--- src/rtl/timer_dev_pkg.sv ---
// Shared definitions for the memory-mapped countdown timer: word width,
// register offsets, CTRL field positions, mode codes and FSM encoding.
package timer_dev_pkg;

  localparam int wordW = 32;

  localparam logic [1:0] addrCtrl   = 2'd0;
  localparam logic [1:0] addrPreset = 2'd1;
  localparam logic [1:0] addrCount  = 2'd2;
  localparam logic [1:0] addrNone   = 2'd3;

  localparam int ctrlEnBit  = 0;
  localparam int ctrlModeLo = 1;
  localparam int ctrlModeHi = 2;
  localparam int ctrlImBit  = 3;

  // Only the low nibble of CTRL is implemented; everything above reads 0.
  localparam logic [wordW-1:0] ctrlWrMask = 32'h0000_000F;

  localparam logic [1:0] modeOneShot = 2'd0;
  localparam logic [1:0] modeReload  = 2'd1;

  typedef enum logic [1:0] {
    stIdle = 2'd0,
    stLoad = 2'd1,
    stCnt  = 2'd2,
    stInt  = 2'd3
  } timerState_t;

endpackage

--- src/rtl/timer_dev_be_merge.sv ---
// Byte-lane write merge: lanes with be set take the new word, the rest keep
// the old word.
module timer_dev_be_merge
  import timer_dev_pkg::*;
(
  input  logic [wordW-1:0] oldWord,
  input  logic [wordW-1:0] newWord,
  input  logic [3:0]       be,
  output logic [wordW-1:0] mergedWord
);

  // Per-lane select between old and new contents.
  always_comb begin
    mergedWord = oldWord;
    for (int i = 0; i < 4; i++) begin
      if (be[i]) mergedWord[8*i +: 8] = newWord[8*i +: 8];
    end
  end

endmodule

--- src/rtl/timer_dev.sv ---
// Countdown timer with one-shot (acknowledged level irq) and auto-reload
// (periodic one-cycle irq pulse) modes, read combinationally over the bus.
//
// state | meaning
// ------+-----------------------------------------------------------------
// IDLE  | stopped; waits for EN
// LOAD  | COUNT takes PRESET (old value if PRESET is written this cycle)
// CNT   | counting down; EN=0 freezes COUNT and returns to IDLE
// INT   | terminal count; one-shot waits for a CTRL write, reload restarts
module timer_dev
  import timer_dev_pkg::*;
(
  input  logic              clk,
  input  logic              reset,
  input  logic [1:0]        addr,
  input  logic              we,
  input  logic [3:0]        be,
  input  logic [wordW-1:0]  wd,
  output logic [wordW-1:0]  rd,
  output logic              irq
);

  logic [wordW-1:0] ctrlReg;
  logic [wordW-1:0] presetReg;
  logic [wordW-1:0] countReg;
  logic [wordW-1:0] countNext;
  logic [wordW-1:0] ctrlMerged;
  logic [wordW-1:0] presetMerged;
  timerState_t      state;
  timerState_t      stateNext;
  logic             clrEn;
  logic             ctrlWe;
  logic             presetWe;
  logic             en;
  logic             im;
  logic [1:0]       mode;

  assign ctrlWe   = we && (addr == addrCtrl);
  assign presetWe = we && (addr == addrPreset);
  assign en       = ctrlReg[ctrlEnBit];
  assign im       = ctrlReg[ctrlImBit];
  assign mode     = ctrlReg[ctrlModeHi:ctrlModeLo];

  timer_dev_be_merge u_ctrlMerge (
    .oldWord    (ctrlReg),
    .newWord    (wd),
    .be         (be),
    .mergedWord (ctrlMerged)
  );

  timer_dev_be_merge u_presetMerge (
    .oldWord    (presetReg),
    .newWord    (wd),
    .be         (be),
    .mergedWord (presetMerged)
  );

  // Next-state, counter and EN-clear decisions for the countdown FSM.
  always_comb begin
    stateNext = state;
    countNext = countReg;
    clrEn     = 1'b0;
    unique case (state)
      stIdle: begin
        if (en) stateNext = stLoad;
      end
      stLoad: begin
        countNext = presetReg;
        stateNext = stCnt;
      end
      stCnt: begin
        if (!en) begin
          stateNext = stIdle;
        end else if (countReg > 32'd1) begin
          countNext = countReg - 32'd1;
        end else begin
          // A count of 0 or 1 both terminate here, so PRESET=0 acts as 1.
          countNext = '0;
          stateNext = stInt;
          clrEn     = (mode != modeReload);
        end
      end
      stInt: begin
        if (mode == modeReload) stateNext = stLoad;
        else if (ctrlWe)        stateNext = stIdle;
      end
    endcase
  end

  // FSM state and COUNT registers.
  always_ff @(posedge clk) begin
    if (reset) begin
      state    <= stIdle;
      countReg <= '0;
    end else begin
      state    <= stateNext;
      countReg <= countNext;
    end
  end

  // CTRL register; a software write takes priority over the one-shot EN clear.
  always_ff @(posedge clk) begin
    if (reset) begin
      ctrlReg <= '0;
    end else if (ctrlWe) begin
      ctrlReg <= ctrlMerged & ctrlWrMask;
    end else if (clrEn) begin
      ctrlReg[ctrlEnBit] <= 1'b0;
    end
  end

  // PRESET register, byte-merged writes.
  always_ff @(posedge clk) begin
    if (reset) begin
      presetReg <= '0;
    end else if (presetWe) begin
      presetReg <= presetMerged;
    end
  end

  // Zero-latency read mux.
  always_comb begin
    rd = '0;
    unique case (addr)
      addrCtrl:   rd = ctrlReg;
      addrPreset: rd = presetReg;
      addrCount:  rd = countReg;
      addrNone:   rd = '0;
    endcase
  end

  assign irq = im && (state == stInt);

endmodule

--- config.mk ---
export PLATFORM = asap7
export DESIGN_NAME = timer_dev
export DESIGN_NICKNAME = d
export VERILOG_FILES = /design/src/rtl/timer_dev_pkg.sv /design/src/rtl/timer_dev_be_merge.sv /design/src/rtl/timer_dev.sv
export SDC_FILE = /design/constraint.sdc
export NUM_CORES = 1
export LEC_CHECK = 0
export BUFFER_PORTS_ARGS = -buffer_cell BUFx2_ASAP7_75t_R
export CAP_MARGIN = 25
export CORE_UTILIZATION = 25
export CORNER = BC
export DETAILED_ROUTE_END_ITERATION = 8
export GPL_TIMING_DRIVEN = 0
export HOLD_SLACK_MARGIN = 6.0
export PLACE_DENSITY_LB_ADDON = 0.08
export SLEW_MARGIN = 20
export SYNTH_ARGS = -nofsm -noshare
export SYNTH_HDL_FRONTEND = slang
export SYNTH_SLANG_ARGS = --single-unit
--- constraint.sdc ---
# times in ps, capacitances in fF
create_clock -name clk -period 530 [get_ports clk]
set_clock_uncertainty 10 [all_clocks]
set_input_delay 26.5 -clock clk [delete_from_list [all_inputs] [get_ports clk]]
set_output_delay 26.5 -clock clk [all_outputs]
set_load 5 [all_outputs]
# Yosys cells after proc, flatten, opt, wreduce, memory -nomap -nowiden

Cells that the tools add are included.

Register bits after elaboration: 70
Logic and storage cells: 54
Output and inout bits: 33

Add/subtract/negate cells: 1
Reductions and logical operators: 15
Eq/ne operators: 13
Muxes and demuxes: 16
Magnitude comparators: 1

Operator list:

| operator                                                                         | number |
|---|---|
| 32-bit one-hot mux with 4 select lines                                           | 1 |
| 32-bit 2-to-1 mux                                                                | 2 |
| 32-bit one-hot mux with 2 select lines                                           | 1 |
| 32-bit by 1-bit greater-than comparator with 1-bit output, second input constant | 1 |
| 32-bit by 1-bit subtractor with 32-bit output, second input constant             | 1 |
| 2-bit AND reduction                                                              | 7 |
| 2-bit 2-to-1 mux                                                                 | 5 |
| 2-bit equality test, second input constant                                       | 4 |
| 2-bit one-hot mux with 4 select lines                                            | 1 |
| 2-bit by 1-bit equality test with 1-bit output, second input constant            | 3 |
| 1-bit 2-to-1 mux                                                                 | 6 |
| 2-bit inequality test, second input constant                                     | 3 |
| 3-bit inequality test, second input constant                                     | 2 |
| 2-bit logical NOT                                                                | 2 |
| 2-bit nonzero test                                                               | 2 |
| 1-bit logical AND                                                                | 3 |
| 3-bit AND reduction                                                              | 1 |
| 2-bit by 1-bit inequality test with 1-bit output, second input constant          | 1 |

# Logic depth before layout (Yosys ltp)

Gate-level depths: netlist (run 1).

Depth in word-level cells: 6
Gate-level depth with buffers: 9

# Cells and area by module

A second synthesis (run 1) with hierarchy kept.

Cells, all modules: 671
Area, all modules: 77.332 sq um

By module, submodules not included:

| module             | times used | area each (sq um) | seq. area each (sq um) | cells each |
|---|---|---|---|---|
| timer_dev          | 1          | 64.735            | 20.412                 | 535 |
| timer_dev_be_merge | 2          | 6.299             | 0.000                  | 68 |

# Least setup slack after synthesis (run 1)

No wires, ideal clock.

Path kind: reg-to-reg
Start: register countReg[17]
End: register countReg[0]
Data arrival time: 219.2 ps
Stages on the path, launching flop included: 7
Required time: 509.9 ps
Slack: 290.7 ps
Path buffers: 0
Period minus slack after synthesis: 239.3 ps
Library setup time: 10.1 ps
Cell sequence: DFFHQNx1 > AND5x2 > AND4x2 > AND4x2 > NOR2x2 > AO221x1 > OA211x2

Word-level cells in the longest chain between the ends: 4

RTL lines:

| item                                                      | RTL line        | source |
|---|---|---|
| start, declared                                           | timer_dev.sv:25 | `logic [wordW-1:0] countReg;` |
| start signal, assigned                                    | timer_dev.sv:97 | `countReg <= countNext;` |
| 32-bit by 1-bit greater-than comparator with 1-bit output | timer_dev.sv:74 | `end else if (countReg > 32'd1) begin` |
| 32-bit 2-to-1 mux                                         | timer_dev.sv:74 |  |
| 32-bit 2-to-1 mux                                         | timer_dev.sv:72 | `if (!en) begin` |
| 32-bit one-hot mux with 2 select lines                    | timer_dev.sv:63 | `unique case (state)` |

No other way between the ends. The select of a mux whose other input is x is not followed.
A chain may end at the register's enable or synchronous reset.

# Final worst setup path (run 1)

Ends and elaborated chain as after synthesis.

==> results of run 1 <==
-- final timing paths --
path                   endpoint  slack, ps  cells past startpoint
setup / recovery    countReg[0]        272                      6
hold / removal    presetReg[26]         11                      4
setup reg to reg    countReg[0]        272                      6
hold reg to reg    countReg[18]         42                      2
-- report_power, final --
group / internal (W) / switching, W
combinational: 0.0000623 / 0.0000645
sequential: 0.000207 / 0.00000845
clock: 0.0000751 / 0.0000713
total: 0.000345 / 0.000144
-- per-stage QoR --
stage | area (sq um) | worst slack, ps
global route | 77.2 | 268
finish | 77.2 | 272
global placement | 70.9 | 273
detailed placement | 70.9 | 272
CTS | 77.2 | 276
floorplan | 62.3 | 291
-- layout by cell type (no fill, tap or decap), drive strengths merged, types with 7 or more instances in the layout --
master  netlist  layout
XOR2          8       8
AND4         19      19
OA211        40      40
OAI22        36      36
AOI21        16      16
AND2         21      21
OA21         14      14
AND5         10      10
NAND2        48      48
AO21         51      51
DFFHQN       70      70
AND3         13      13
BUF          40     190
INV          30      30
OAI21         9       9
AOI221        7       7
AO221         8       8
-- repair_timing --
action,4_1_cts,5_1_grt
endpoints found under the hold margin,36,0
setup endpoints to repair,0,0
hold buffers,65,0
-- layout make-up --
class                      instances  area [sq um]
fill                            1219           169
tap                              116          3.38
sequential                        70          20.4
buffer                            40          3.31
clock buffer                      14          1.65
timing repair buffer             136          9.91
inverter                          30          1.36
multi-input combinational        332          37.2
-- state kept, by name, summed over array words and instances (netlist names) --
register	count
countReg	32
presetReg	32
ctrlReg	4
state	2
-- cell families (layout without fill, tap and decap cells) --
logic type / after synthesis / in the layout / share of synthesized area [%]
AO/OA/AOI/OAI: 194 / 194 / 37.7
AND/OR/NAND/NOR: 129 / 129 / 19.7
flip-flops: 70 / 70 / 32.8
buffers and inverters: 70 / 220 / 7.49
XOR/XNOR: 9 / 9 / 2.32
-- per-layer routing --
metal	vias to the layer above	track usage [%]	wire length, um
M1	2053	-	-
M2	2991	18.4	894
M3	227	14.7	932
M4	57	1.89	103
M5	0	1.82	49
M6	0	0	0
M7	-	0	0
-- critical path: stages (launching register included) --
cell and delay, ps:
DFFHQNx1 57, AND5x2 37, AND4x2 33, AND4x2 37
NOR2x2 25, AO221x1 28, OA211x2 25
==> impl_metrics.csv, run 1 <==
group,metric,value,unit
run_status,outcome,"complete, no violations",
sta,final.hold.worst_slack,11.0,ps
logic_synthesis,post_synth_main_area_contributors,"DFFHQNx1, OAI22x1, OA211x2",
critical_path,regToRegStartpoint,"countReg[17]",
sta,clock.fmax,3.88,GHz
clock_tree,clk_latency,48,ps
sta,min_period_over_period,48.6,%
critical_path,critical_path_class,"reg2reg",
logic_synthesis,synth_cells,472,
critical_path,arrival,293,ps
floorplan,die-area,316,sq um
logic_synthesis,synth.most_common_cell,"DFFHQNx1",
floorplan,row_count,58,
global_route,grt_start_max_net_pins,11,
finish,final_util,31.4,%
logic_synthesis,mapped_nets,513,
floorplan,core-area,246,sq um
critical_path,critPathCaptureType,"register",
clock_tree,tritoncts.num_buffers,9,
global_route,grt_pass1_wl,2.94,mm
power_and_ir_drop,finalPower,0.000489,W
clock_tree,clkSinkCount,70,
finish,n_antenna_cell,0,
logic_synthesis,synth.yosys.seq_area_share,32.8,%
detailed_routing,detail_route.first_pass.iterations,3,
placed_design,count_of_input_and_output_buffers,71,
placed_design,dp_cells,659,
floorplan,die_w,17.8,um
global_route,grt_pass1_vias,5042,
critical_path,critical_path_peak_fanout,8,
sta,max_slew_margin,67.5,%
power_and_ir_drop,power_leakage,50.1,nW
logic_synthesis,synth-async-reset-ratio,0,%
job,drv_cap,0,
sta,timing.setup.tns,0,ps
power_and_ir_drop,power_density,6330,nW/um^2
min_path,worst_hold_startpoint,"wd[26]",
sta,grt_setup_unrepaired,"false",
clock_tree,post_cts_resize_count,0,
logic_synthesis,post_synth_design_cell_area,62.3,sq um
sta,worst-slew-pin-transition,104,ps
clock_tree,root_buffer_master,"BUFx4",
global_route,grt.total_usage,7.55,%
finish,final-instance-count-excl-fill,738,
detailed_routing,postRouteAntennaNets,0,
min_path,min-delay-path-class,"in2reg",
sta,report.final.setup_viol,0,
clock_tree,worst_setup_hold_path_clk_slew,17,ps
floorplan,start_util,25.3,%
clock_tree,cts-root-to-sink-buffers,2,
sta,final_max_slew_viol_count,0,
finish,syn2layout_area_growth,24.0,%
logic_synthesis,syn_area_per_cell,0.132,sq um
floorplan,die_height,17.8,um
floorplan,io_pins,74,
logic_synthesis,synth.largest_area_cell,"DFFHQNx1",
detailed_routing,totalWireLength,1.98,mm
placed_design,detailedPlacementHpwl,1.48,mm
logic_synthesis,synth_seq_cells,70,
detailed_routing,vias,5328,
finish,drive_above_1_share,46.9,%
power_and_ir_drop,vdd_drop_max,1300,uV
detailed_routing,route.detailed.wl_per_inst,2.68,um
detailed_routing,drc,0,
detailed_routing,vias_per_cell,7.22,
clock_tree,post-cts-setup-buffer-count,0,
critical_path,required,566,ps
clock_tree,htree_levels,3,
logic_synthesis,synth-warning-count,1,
finish,finish.net_count,660,
logic_synthesis,synth-main-ff-cell,"DFFHQNx1",
logic_synthesis,netlist_top_cells_count,"DFFHQNx1, AO21x1, NAND2x1, OA211x2, OAI22x1",
sta,finalCriticalPeriod,258,ps
clock_tree,clock_tree_from_tritoncts,"done",
critical_path,setup.worst_path.start_class,"register",
logic_synthesis,synth_cell_types,35,
logic_synthesis,synth_top_area_share,32.8,%
detailed_routing,detailedRoute.firstIterationViolations,132,
global_route,grt.overflow.total,0,
placed_design,globalplace.congestion,0.554,
critical_path,crit_start,"countReg[17]",
sta,hold_violations,0,
Power figures use the tool's default switching activity.
==> run 2, diff against run 1 <==
==> constraint.sdc (replaced) <==
# times in ps, capacitances in fF
create_clock -name clk -period 260 [get_ports clk]
set_clock_uncertainty 10 [all_clocks]
set_input_delay 13 -clock clk [delete_from_list [all_inputs] [get_ports clk]]
set_output_delay 13 -clock clk [all_outputs]
set_load 5 [all_outputs]
==> run 2 against run 1 <==
  * Wire length grew 1.7%
  * Flip-flop and latch count unchanged
  * Global-route usage rose by 0.11 points
==> impl_metrics.csv, run 2 (synthesized netlist as in run 1, its figures left out) <==
group,metric,value,unit
critical_path,setup.worst_path.start_class,"register",
critical_path,critical_path_peak_fanout,8,
clock_tree,htree_levels,3,
finish,n_antenna_cell,0,
floorplan,row_count,58,
critical_path,regToRegStartpoint,"countReg[16]",
global_route,grt.overflow.total,0,
clock_tree,clkSinkCount,70,
critical_path,worst-r2r-cell-count,6,
power_and_ir_drop,power.share.combinational,26.6,%
placed_design,detailedPlacementHpwl,1.48,mm
min_path,hold-path-cell-count,5,
sta,clock.fmax,3.90,GHz
sta,final_max_slew_viol_count,0,
clock_tree,clock_tree_from_tritoncts,"done",
floorplan,die-area,316,sq um
detailed_routing,vias,5577,
global_route,grt_start_max_net_pins,11,
clock_tree,post-cts-setup-buffer-count,0,
finish,syn2layout_area_growth,28.7,%
finish,layout.cells.most_common_list,"BUFx2, DFFHQNx1, AO21x1",
sta,max_slew_margin,67.5,%
critical_path,arrival,292,ps
finish,final_common_cell,"BUFx2",
finish,drive_above_1_share,50.5,%
finish,finish.net_count,700,
sta,hold_violations,0,
floorplan,die_w,17.8,um
detailed_routing,detail_route.first_pass.iterations,4,
placed_design,count_of_input_and_output_buffers,71,
power_and_ir_drop,power.internal,0.000710,W
finish,largestRegisters,"countReg (32), presetReg (32), ctrlReg (4)",
sta,finalCriticalPeriod,256,ps
global_route,grt_pass1_vias,5296,
detailed_routing,detailedRoute.firstIterationViolations,105,
sta,report.final.setup_viol,0,
critical_path,required,296,ps
placed_design,globalplace.congestion,0.554,
power_and_ir_drop,vdd_drop_max,2680,uV
sta,timing.setup.tns,0,ps
power_and_ir_drop,power_leakage,52.6,nW
floorplan,io_pins,74,
critical_path,r2r_end,"countReg[0]",
power_and_ir_drop,seqPwrFrac,43.6,%
floorplan,start_util,25.3,%
sta,worst-slew-pin-transition,104,ps
critical_path,critPathCaptureType,"register",
detailed_routing,route.layer.m2.wl,894,um
detailed_routing,route.detailed.wl_per_inst,2.59,um
floorplan,die_height,17.8,um
global_route,grt_pass1_wl,2.99,mm
critical_path,critical_path_class,"reg2reg",
min_path,holdPathEnd,"presetReg[12]",
floorplan,core-area,246,sq um
power_and_ir_drop,p_switching,0.000299,W
detailed_routing,routed-wl-m4,107,um
detailed_routing,dr_wl_m3,959,um
critical_path,setup.reg_to_reg.worst_slack,4,ps
power_and_ir_drop,power_density,12600,nW/um^2
job,drv_cap,0,
sta,grt_setup_unrepaired,"false",
clock_tree,worst_setup_hold_path_clk_slew,18,ps
finish,final_util,32.6,%
power_and_ir_drop,power.share.switching,29.6,%
clock_tree,root_buffer_master,"BUFx4",
run_status,outcome,"complete, no violations",
detailed_routing,drc,0,
detailed_routing,postRouteAntennaNets,0,
clock_tree,tritoncts.num_buffers,9,
detailed_routing,vias_per_cell,7.17,
clock_tree,cts-root-to-sink-buffers,2,
global_route,grt.total_usage,7.66,%
clock_tree,clk_latency,48,ps
detailed_routing,totalWireLength,2.01,mm
sta,min_period_over_period,98.5,%
min_path,worst_hold_startpoint,"wd[12]",
power_and_ir_drop,power_frac_clock,29.8,%
min_path,min-delay-path-class,"in2reg",
## run 2: what timing repair did
item	4_1_cts	5_1_grt
gates resized for setup	0	2
hold buffers	104	1
setup endpoints to repair	0	1
endpoints found under the hold margin	43	1
## run 2: how the worst max path moves through the flow
| stage | start | to | slack, ps | depth (start not counted) |
|---|---|---|---|---|
| floorplan | countReg[17] | countReg[0] | 21 | 6 |
| global placement | countReg[17] | countReg[0] | 3 | 6 |
| detailed placement | countReg[17] | countReg[0] | 2 | 6 |
| CTS | countReg[17] | countReg[0] | 6 | 6 |
| global route | countReg[16] | countReg[0] | 1 | 6 |
| finish | countReg[16] | countReg[0] | 4 | 6 |
## run 2: power groups by stage
stage | Sequential, W | Combinational (W) | Clock, W
2_1_floorplan | 0.000451 | 0.000193 | 0
3_3_place_gp | 0.000455 | 0.000237 | 0
3_5_place_dp | 0.000455 | 0.000237 | 0
4_1_cts | 0.000440 | 0.000267 | 0.000305
5_1_grt | 0.000440 | 0.000279 | 0.000315
6_report | 0.000440 | 0.000268 | 0.000300
## run 2: area by class of cell
| type | count | area, sq um |
|---|---|---|
| flip-flops and latches | 70 | 20.4 |
| multi-input cells | 332 | 37.2 |
| plain buffers | 40 | 3.31 |
| clock buffers | 14 | 1.65 |
| fillers | 1231 | 166 |
| inverters | 30 | 1.36 |
| well taps | 116 | 3.38 |
| repair buffers | 176 | 12.8 |
## run 2: metrics by stage
step                      setup slack (ps)  total power, W  instances  hold WS, ps  instance area [sq um]
after floorplan                       20.7        0.000644        472         14.1                   62.3
after global placement                2.50        0.000692        659         25.4                   70.9
after detailed placement              2.34        0.000692        659         25.5                   70.9
after CTS                             5.99         0.00101        777         6.02                   80.1
after global routing                  1.27         0.00103        778         7.16                   80.2
final                                 3.79         0.00101        778         9.22                   80.2
## run 2: layer usage
layer | global-route usage (%) | up-vias | share of wire, %
M7 | 0 | - | 0
M6 | 0 | 0 | 0
M5 | 1.82 | 0 | 2.4
M4 | 1.85 | 57 | 5.3
M3 | 15.2 | 238 | 48
M2 | 18.5 | 3149 | 44
M1 | - | 2133 | -
## run 2: critical path: stages (launching register included)
cell and delay [ps]:
DFFHQNx1 58, AND5x2 35, AND4x2 33, AND4x2 37, NOR2x2 25, AO221x1 28
OA211x2 25
==> run 3, diff against run 2 <==
--- a/config.mk
+++ b/config.mk
@@ -7,7 +7,7 @@
 export LEC_CHECK = 0
 export BUFFER_PORTS_ARGS = -buffer_cell BUFx2_ASAP7_75t_R
 export CAP_MARGIN = 25
-export CORE_UTILIZATION = 25
+export CORE_UTILIZATION = 48
 export CORNER = BC
 export DETAILED_ROUTE_END_ITERATION = 8
 export GPL_TIMING_DRIVEN = 0
==> run 3 against run 2 <==
  * Wire length is 16% lower
  * Clock power up 19%
  * Cell area decreased by 0.71%
  * Sequential power about the same
  * Largest cell class unchanged
==> impl_metrics.csv, run 3 (synthesized netlist as in run 1, its figures left out) <==
group,metric,value,unit
run_status,outcome,"complete, no violations",
detailed_routing,totalWireLength,1.69,mm
placed_design,detailedPlacementHpwl,1.18,mm
critical_path,critPathCaptureType,"register",
detailed_routing,postRouteAntennaNets,0,
floorplan,row_count,41,
clock_tree,clock_tree_from_tritoncts,"done",
global_route,grt_busiest_layer,"M2",
clock_tree,htree_levels,3,
sta,worst-slew-pin-transition,104,ps
finish,syn2layout_area_growth,27.8,%
floorplan,start_util,49.6,%
finish,final_common_cell,"BUFx2",
job,drv_cap,0,
global_route,grt_use_m3,22.1,%
critical_path,timing.critical_path.slowest_stage_cell,"DFFHQNx1",
critical_path,regToRegStartpoint,"countReg[17]",
global_route,grt_pass1_wl,2.60,mm
floorplan,core-area,126,sq um
sta,timing.setup.tns,0,ps
detailed_routing,vias,5584,
sta,min_period_over_period,96.7,%
power_and_ir_drop,power_density,13300,nW/um^2
clock_tree,cts-root-to-sink-buffers,2,
power_and_ir_drop,power_leakage,53.0,nW
finish,n_antenna_cell,0,
detailed_routing,dr_wl_m3,794,um
sta,clock.fmax,3.98,GHz
detailed_routing,drc,0,
floorplan,io_pins,74,
sta,final_max_slew_viol_count,0,
detailed_routing,detail_route.first_pass.iterations,4,
critical_path,crit_start,"countReg[17]",
critical_path,crit_chain,"AND5x2 > AND4x2 > AND4x2 > NOR2x2 > AO221x1 > OA211x2",
min_path,min-delay-path-class,"in2reg",
floorplan,die_height,13.4,um
sta,hold_violations,0,
finish,finish.net_count,699,
sta,final.hold.worst_slack,9.98,ps
critical_path,required,296,ps
clock_tree,clkSinkCount,70,
placed_design,globalplace.congestion,0.640,
detailed_routing,routed-wl-m4,172,um
placed_design,count_of_input_and_output_buffers,71,
global_route,grt_pass1_vias,5208,
sta,report.final.setup_viol,0,
finish,drive_above_1_share,50.2,%
floorplan,die-area,179,sq um
floorplan,die_w,13.4,um
detailed_routing,detailedRoute.firstIterationViolations,135,
global_route,grt.m2_usage,27.6,%
critical_path,arrival,288,ps
critical_path,critical_path_class,"reg2reg",
clock_tree,post-cts-setup-buffer-count,0,
detailed_routing,route.layer.m2.wl,661,um
min_path,worst_hold_startpoint,"wd[5]",
clock_tree,worst_setup_hold_path_clk_slew,19,ps
finish,layout.cells.most_common_list,"BUFx2, DFFHQNx1, AO21x1",
critical_path,path_delay_family,"simple AND/OR/NAND/NOR gates",
clock_tree,root_buffer_master,"BUFx4",
sta,grt_setup_unrepaired,"false",
clock_tree,clk_latency,48,ps
critical_path,cp_common_cell,"AND4x2",
global_route,grt_start_max_net_pins,12,
finish,largestRegisters,"countReg (32), presetReg (32), ctrlReg (4)",
global_route,grt.overflow.total,0,
clock_tree,tritoncts.num_buffers,9,
sta,finalCriticalPeriod,251,ps
critical_path,setup.worst_path.start_class,"register",
critical_path,critical_path_peak_fanout,8,
sta,max_slew_margin,67.5,%
detailed_routing,vias_per_cell,7.50,
critical_path,max_stage_delay,56,ps
global_route,m4_usage,3.25,%
critical_path,cp.buffers_inverters,0,
detailed_routing,route.detailed.wl_per_inst,2.27,um
global_route,grt.total_usage,11.6,%
power_and_ir_drop,vdd_drop_max,4970,uV
run 3: cell types whose count changed in the layout (fill, tap and decap cells not counted), sizes merged:
cell	change
BUF	+1
run 3: worst register-to-register path, stage by stage (launching register included):
cell      delay, ps
DFFHQNx1         56
AND5x2           37
AND4x2           34
AND4x2           36
NOR2x2           24
AO221x1          28
OA211x2          25
run 3: layout make-up:
cell class | instances | area, sq um
buffer | 40 | 3.31
clock buffer | 16 | 2.17
fill | 686 | 45.9
inverter | 30 | 1.36
multi-input combinational | 332 | 37.2
sequential | 70 | 20.4
tap | 82 | 2.39
timing repair buffer | 175 | 12.8
run 3: metal layers:
layer,share of wire (%),up-vias
M6,0.12,0
M1,-,2133
M4,10,61
M5,3.4,3
M7,0,-
M2,39,2998
M3,47,389
run 3: path summary, 6_finish.rpt:
kind | slack, ps | end | cells after the start
max reg2reg | 9 | countReg[0] | 6
max | 9 | countReg[0] | 6
min | 10 | presetReg[5] | 5
min reg2reg | 42 | countReg[17] | 2
run 3: timing repair:
action | in CTS | in global routing
hold endpoints to repair | 43 | 0
hold buffers | 104 | 0
gates resized for setup | 0 | 0
run 3: where the power goes:
| part | total, W | leakage, nW | internal, W | switching, W |
|---|---|---|---|---|
| clock network | 0.000356 | 1.80 | 0.000205 | 0.000151 |
| registers | 0.000439 | 11.5 | 0.000422 | 0.0000169 |
| logic | 0.000264 | 39.7 | 0.000134 | 0.000131 |
| total | 0.00106 | 53.0 | 0.000761 | 0.000298 |
run 3: stage by stage:
stage                     area [sq um]  total power, W  cells  setup WS (ps)  util, %
after detailed placement          69.9        0.000685    625           6.60     55.7
final                             79.6         0.00106    745           8.69     63.4
after CTS                         79.6         0.00106    745           10.9     63.4
after floorplan                   62.3        0.000644    472           20.7        -
after global placement            69.9        0.000685    625           5.77     55.7
after global routing              79.6         0.00108    745           2.83     63.4
